### src/rtl/stage_ex_muldiv.sv
// Execute stage with single-cycle ALU, iterative 32-step mul/div unit (HI/LO) and EX/MEM latch; 1-cycle latch latency.
// outStall holds upstream during a mul/div run; EX_FAST_MUL_EN selects a combinational multiplier for MULT/MULTU.
module stage_ex_muldiv #(
  parameter int WIDTH = 32,
  parameter int STEPS = 32
) (
  input  logic             clk,
  input  logic             rstN,
  input  logic             enable,
  input  logic [WIDTH-1:0] inOperandA,
  input  logic [WIDTH-1:0] inOperandB,
  input  logic [WIDTH-1:0] inStoreData,
  input  logic [4:0]       inShamt,
  input  logic [3:0]       inAluOp,
  input  logic [2:0]       inMdOp,
  input  logic             inMemWrite,
  input  logic             inMemRead,
  input  logic             inRegWrite,
  input  logic [1:0]       inMemtoReg,
  input  logic [1:0]       inFlagStore,
  input  logic [2:0]       inFlagLoad,
  input  logic [4:0]       inMuxRtRd,
  input  logic [4:0]       inRegRt,
  output logic             outStall,
  output logic [WIDTH-1:0] outAluResult,
  output logic [WIDTH-1:0] outStoreData,
  output logic             outMemWrite,
  output logic             outMemRead,
  output logic             outRegWrite,
  output logic [1:0]       outMemtoReg,
  output logic [1:0]       outFlagStore,
  output logic [2:0]       outFlagLoad,
  output logic [4:0]       outMuxRtRd,
  output logic [4:0]       outRegRt
);

  typedef enum logic [1:0] {IDLE, BUSY, DONE} md_state_t;

  localparam logic [5:0] LAST_STEP = 6'(STEPS - 1);

  md_state_t state, state_nxt;

  logic [5:0]         count;
  logic [WIDTH-1:0]   hi, lo;
  logic [WIDTH-1:0]   opnd;
  logic [WIDTH-1:0]   raw_a;
  logic [2*WIDTH-1:0] work;
  logic               is_div, is_signed, sign_a, sign_b;

  logic               md_valid, op_div, op_sgn;
  logic [WIDTH-1:0]   mag_a, mag_b;
  logic [WIDTH:0]     mul_sum;
  logic [2*WIDTH-1:0] mul_next;
  logic [WIDTH:0]     div_shift;
  logic [WIDTH+1:0]   div_diff;
  logic [2*WIDTH-1:0] div_next;
  logic [2*WIDTH-1:0] prod_fix;
  logic [WIDTH-1:0]   quo_fix, rem_fix;
  logic [WIDTH-1:0]   alu_res;

  assign md_valid = (inMdOp >= 3'd1) && (inMdOp <= 3'd4);
  assign op_div   = (inMdOp == 3'd3) || (inMdOp == 3'd4);
  assign op_sgn   = (inMdOp == 3'd1) || (inMdOp == 3'd3);
  assign mag_a    = (op_sgn && inOperandA[WIDTH-1]) ? -inOperandA : inOperandA;
  assign mag_b    = (op_sgn && inOperandB[WIDTH-1]) ? -inOperandB : inOperandB;

`ifdef EX_FAST_MUL_EN
  logic [2*WIDTH-1:0] ext_a, ext_b, fast_prod;
  assign ext_a     = op_sgn ? {{WIDTH{inOperandA[WIDTH-1]}}, inOperandA} : {{WIDTH{1'b0}}, inOperandA};
  assign ext_b     = op_sgn ? {{WIDTH{inOperandB[WIDTH-1]}}, inOperandB} : {{WIDTH{1'b0}}, inOperandB};
  assign fast_prod = ext_a * ext_b;
`endif

  // Multiply: work = {partial product, remaining multiplier bits}, shifted right each step.
  assign mul_sum  = {1'b0, work[2*WIDTH-1:WIDTH]} + (work[0] ? {1'b0, opnd} : {(WIDTH+1){1'b0}});
  assign mul_next = {mul_sum, work[WIDTH-1:1]};

  // Divide: work = {remainder, dividend/quotient}, shifted left each step.
  assign div_shift = work[2*WIDTH-1:WIDTH-1];
  assign div_diff  = {1'b0, div_shift} - {2'b00, opnd};
  assign div_next  = div_diff[WIDTH+1] ? {div_shift[WIDTH-1:0], work[WIDTH-2:0], 1'b0}
                                       : {div_diff[WIDTH-1:0],  work[WIDTH-2:0], 1'b1};

  assign prod_fix = (is_signed && (sign_a ^ sign_b)) ? -work : work;
  assign quo_fix  = (is_signed && (sign_a ^ sign_b)) ? -work[WIDTH-1:0] : work[WIDTH-1:0];
  assign rem_fix  = (is_signed && sign_a) ? -work[2*WIDTH-1:WIDTH] : work[2*WIDTH-1:WIDTH];

  always_ff @(posedge clk) begin
    if (!rstN) state <= IDLE;
    else       state <= state_nxt;
  end

  always_comb begin
    state_nxt = state;
    outStall  = 1'b0;
    case (state)
      IDLE: begin
        if (enable && md_valid) begin
          outStall  = 1'b1;
          state_nxt = BUSY;
`ifdef EX_FAST_MUL_EN
          if (!op_div) state_nxt = DONE;
`endif
        end
      end
      BUSY: begin
        outStall = 1'b1;
        if (count == LAST_STEP) state_nxt = DONE;
      end
      DONE:    state_nxt = IDLE;
      default: state_nxt = IDLE;
    endcase
    if (!rstN) outStall = 1'b0;
  end

  always_ff @(posedge clk) begin
    if (!rstN) begin
      count     <= '0;
      work      <= '0;
      opnd      <= '0;
      raw_a     <= '0;
      is_div    <= 1'b0;
      is_signed <= 1'b0;
      sign_a    <= 1'b0;
      sign_b    <= 1'b0;
      hi        <= '0;
      lo        <= '0;
    end else begin
      case (state)
        IDLE: begin
          if (enable && md_valid) begin
            count     <= '0;
            is_div    <= op_div;
            is_signed <= op_sgn;
            sign_a    <= op_sgn & inOperandA[WIDTH-1];
            sign_b    <= op_sgn & inOperandB[WIDTH-1];
            raw_a     <= inOperandA;
            opnd      <= op_div ? mag_b : mag_a;
            work      <= op_div ? {{WIDTH{1'b0}}, mag_a} : {{WIDTH{1'b0}}, mag_b};
`ifdef EX_FAST_MUL_EN
            // Product is already signed-correct, so suppress the DONE sign fix.
            if (!op_div) begin
              work      <= fast_prod;
              is_signed <= 1'b0;
            end
`endif
          end
        end
        BUSY: begin
          count <= count + 6'd1;
          work  <= is_div ? div_next : mul_next;
        end
        DONE: begin
          if (is_div) begin
            if (opnd == '0) begin
              hi <= raw_a;
              lo <= {WIDTH{1'b1}};
            end else begin
              hi <= rem_fix;
              lo <= quo_fix;
            end
          end else begin
            hi <= prod_fix[2*WIDTH-1:WIDTH];
            lo <= prod_fix[WIDTH-1:0];
          end
        end
        default: ;
      endcase
    end
  end

  always_comb begin
    alu_res = '0;
    case (inAluOp)
      4'd0:  alu_res = inOperandA + inOperandB;
      4'd1:  alu_res = inOperandA - inOperandB;
      4'd2:  alu_res = inOperandA & inOperandB;
      4'd3:  alu_res = inOperandA | inOperandB;
      4'd4:  alu_res = inOperandA ^ inOperandB;
      4'd5:  alu_res = ~(inOperandA | inOperandB);
      4'd6:  alu_res = {{(WIDTH-1){1'b0}}, ($signed(inOperandA) < $signed(inOperandB))};
      4'd7:  alu_res = {{(WIDTH-1){1'b0}}, (inOperandA < inOperandB)};
      4'd8:  alu_res = inOperandB << inShamt;
      4'd9:  alu_res = inOperandB >> inShamt;
      4'd10: alu_res = $unsigned($signed(inOperandB) >>> inShamt);
      4'd11: alu_res = {inOperandB[15:0], 16'h0000};
      4'd12: alu_res = hi;
      4'd13: alu_res = lo;
      default: alu_res = '0;
    endcase
  end

  always_ff @(posedge clk) begin
    if (!rstN) begin
      outAluResult <= '0;
      outStoreData <= '0;
      outMemWrite  <= 1'b0;
      outMemRead   <= 1'b0;
      outRegWrite  <= 1'b0;
      outMemtoReg  <= '0;
      outFlagStore <= '0;
      outFlagLoad  <= '0;
      outMuxRtRd   <= '0;
      outRegRt     <= '0;
    end else if (enable) begin
      if (outStall) begin
        outMemWrite <= 1'b0;
        outMemRead  <= 1'b0;
        outRegWrite <= 1'b0;
      end else begin
        outAluResult <= alu_res;
        outStoreData <= inStoreData;
        outMemWrite  <= inMemWrite;
        outMemRead   <= inMemRead;
        outRegWrite  <= inRegWrite;
        outMemtoReg  <= inMemtoReg;
        outFlagStore <= inFlagStore;
        outFlagLoad  <= inFlagLoad;
        outMuxRtRd   <= inMuxRtRd;
        outRegRt     <= inRegRt;
      end
    end
  end

endmodule
### config.mk
export PLATFORM = asap7
export DESIGN_NAME = stage_ex_muldiv
export DESIGN_NICKNAME = d
export VERILOG_FILES = /design/src/rtl/stage_ex_muldiv.sv
export SDC_FILE = /design/constraint.sdc
export NUM_CORES = 2
export LEC_CHECK = 0
export ABC_AREA = 0
export BUFFER_PORTS_ARGS = -buffer_cell BUFx4_ASAP7_75t_R
export CAP_MARGIN = 20
export CORE_MARGIN = 3
export CORE_UTILIZATION = 58
export CORNER = TC
export CTS_BUF_LIST = BUFx8_ASAP7_75t_R
export DETAILED_ROUTE_END_ITERATION = 10
export PLACE_DENSITY = 0.9
export SLEW_MARGIN = 15
export SYNTH_ARGS = -nofsm -noshare
export SYNTH_HDL_FRONTEND = slang
export SYNTH_SLANG_ARGS = --single-unit
### constraint.sdc
# times in ps, capacitances in fF
create_clock -name clk -period 573 [get_ports clk]
set_input_delay 57.3 -clock clk [delete_from_list [all_inputs] [get_ports clk]]
set_output_delay 57.3 -clock clk [all_outputs]
set_load 1 [all_outputs]
==> flow_summary.ini <==
[sta]
worst_pin_slew_ps = 276
max_freq_ghz = 1.83
rsz0062_at_grt = false
hold_viol = 0
tns_ps = 0
fin_crit_sh_pct = 95.5
clock_skew_ps = 8.11
slew_headroom_pct = 13.9
maxSlewViolCount = 0
setup_violations = 0
period_minus_slack_ps = 547

[hold_path]
hp-class = in -> reg

[floorplanning]
die_h_um = 35.3
coreArea_sq_um = 844
fp.dieArea_sq_mm = 0.00125
die_w_um = 35.3
rows = 107
initial_core_util_pct = 59.0
pin_count = 216

[worst_setup_path]
cp_data_arrival_time_ps = 619
required_ps = 645
critPathTopFamily = compound AO/OA/AOI/OAI gates
cp_slowest_stage_delay_ps = 89
path_buf_inv = 1
crit_chain = BUFx10 > OR5x1 > AND3x1 > OR4x1 > OA211x2 > OA31x2 > OA21x2 > OA22x2 > XNOR2x2 > AO221x1
setup.worst_path.end_class = flip-flop
crit_path_max_fanout = 94
slowest_stage = DFFHQNx3
crit_type = reg -> reg
start_kind = flip-flop

[finish]
diodes = 0
fin_area_sq_um = 521
stdcell_count = 4649
n_fill_cell = 4179
synthToLayoutAreaGrowth_pct = 4.63
finalNetCount = 4487
drive_above_1_share_pct = 45.6
fin_util_pct = 61.7

[placement]
io_buffers = 215
dp_cells = 4578
gp_congestion = 0.740
dpl.hpwl_um = 12200
placed_cell_area_sq_um = 510

[power_and_ir_drop]
power_mw = 2.26
pwr-share-seq_pct = 30.9
p_sw_uw = 828
power_frac_clock_pct = 24.3
power.internal_mw = 1.43
p_sw_share_pct = 36.7
power_leakage_nw = 493
cellPowerDensity_mw_per_mm2 = 4340
ir_worst_vdd_uv = 1800
power_frac_comb_pct = 44.7

[global_routing]
gr-total-overflow = 0
grt_pass1_wl_um = 22600
grt_use_total_pct = 14.5
grt_pass1_vias = 38300
grt_max_degree = 159

[clock_tree]
clkSinkCount = 288
htree_num_levels = 2
cts_made_buffers = 39
worstSkewPairLatency_ps = 90
cts_tree = done
cts_root_buf = BUFx8
cts_resized = 0
post_cts.repair.setup_buffers = 0
path_clk_slew_ps = 16
clockBufferDepth = 3
postCtsHoldBufs = 0

[route]
via_per_inst = 9.83
drt_wl_total_um = 16000
wl_per_cell_um = 3.44
dr.first_iter.drc_count = 1693
drc = 0
drt_first_pass_iters = 5
vias = 45700
drtAntennaViolNets = 0

[logic_synthesis]
ys_seq_area_share_pct = 16.9
ys_types = 41
ys.flop_type = DFFHQNx1
yosysTopAreaCell = DFFHQNx1
synthTopCellsByCount = OA211x2, BUFx2, AO21x1
synthArstFlopShare_pct = 0
yosys-top-cells-area = DFFHQNx1, XNOR2x2, OA211x2, AO21x1, BUFx2
ys_ff_latch = 288
synth_nets = 4506
netlist_area_sq_um = 498
synth_top_area_share_pct = 16.9
avgSynthCellArea_sq_um = 0.114
yosysWarnings = 1
syn_inst = 4371
yosysMostFrequentCell = OA211x2

[flow_run]
drv_cap = 0

[outcome]
run_status = finished, final reports clean
-- flip-flops by register name, summed over array words and instances, names as in the netlist, 2 cells and up --
signal        cells
count             6
outFlagStore      2
opnd             32
outMuxRtRd        5
outStoreData     32
work             64
lo               32
outFlagLoad       3
raw_a            32
outMemtoReg       2
outAluResult     32
hi               32
state             2
outRegRt          5
-- cells by family after synthesis --
logic type | count (synthesis) | share of synthesized area (%)
compound gates | 1484 | 34.7
xor+xnor | 346 | 11.2
fa+ha+maj | 90 | 2.43
buf+inv | 723 | 8.69
flops | 288 | 16.9
simple gates | 1440 | 26.1
-- layer usage --
metal	global-route usage, %	vias up	routed length (um)
M1	-	15600	-
M2	30.6	23500	4350
M3	27.9	5579	7190
M4	7.75	864	3470
M5	3.99	137	818
M6	0.542	10	161
M7	0.0986	-	18
-- final timing paths --
kind	startpoint	endpoint	slack, ps	depth (start not counted)
worst max-delay path	work[0]$_SDFFE_PN0P_	work[60]$_SDFFE_PN0P_	26	10
worst min-delay path	inMemRead	outMemRead$_SDFFE_PN0P_	13	3
worst max register to register	work[0]$_SDFFE_PN0P_	work[60]$_SDFFE_PN0P_	26	10
worst min register to register	outAluResult[11]$_SDFFE_PN0P_	outAluResult[11]$_SDFFE_PN0P_	60	1
-- cell usage in the layout (no fill, tap or decap), drive strengths merged --
| cell | count |
|---|---|
| AO222 | 13 |
| AND5 | 12 |
| AOI211 | 44 |
| CKINVDC | 1 |
| OR2 | 170 |
| AND2 | 295 |
| DFFHQN | 288 |
| OA31 | 9 |
| NAND3 | 4 |
| OA22 | 23 |
| OA21 | 199 |
| AND3 | 158 |
| MAJ | 86 |
| AO21 | 377 |
| NOR2 | 156 |
| AO22 | 29 |
| INV | 346 |
| OA222 | 21 |
| AOI21 | 99 |
| AO32 | 48 |
| AO211 | 5 |
| BUF | 386 |
| AO33 | 2 |
| OAI22 | 31 |
| AO221 | 67 |
| XOR2 | 32 |
| NAND2 | 318 |
| NOR3 | 9 |
| OA211 | 407 |
| AOI22 | 12 |
| FA | 4 |
| OR4 | 63 |
| AOI221 | 17 |
| XNOR2 | 314 |
| AND4 | 68 |
| OR5 | 27 |
| OR3 | 160 |
| AO31 | 14 |
| OAI21 | 65 |
| OA33 | 2 |
-- power by group through the flow --
stage | combinational [mW] | sequential, mW | clock [mW]
floorplan | 0.829 | 0.701 | 0
global placement | 0.971 | 0.715 | 0
detailed placement | 0.982 | 0.716 | 0
CTS | 0.985 | 0.698 | 0.543
global route | 1.03 | 0.700 | 0.568
finish | 1.01 | 0.698 | 0.549
-- worst min-delay path, stage by stage --
cell and delay [ps]:
BUFx4 22, AND3x1 15, OA21x2 22
-- metrics by stage --
stage / setup WS (ps) / hold slack [ps]
2_1_floorplan: 5.38 / 55.9
3_3_place_gp: 62.6 / 58.6
3_5_place_dp: 60.5 / 58.9
4_1_cts: 76.4 / 8.34
5_1_grt: 44.6 / 7.85
6_report: 26.0 / 12.9
-- cell type report --
cell class	instances	area (sq um)	share of cell area (%)
clock buffer	48	8.40	1.61
clock inverter	22	1.68	0.322
timing repair buffer	338	34.0	6.54
sequential	288	84.0	16.1
inverter	325	14.3	2.74
multi-input combinational	3360	370	71.1
tap	268	7.81	1.50
Note: power is estimated with default switching activity, not from simulation.
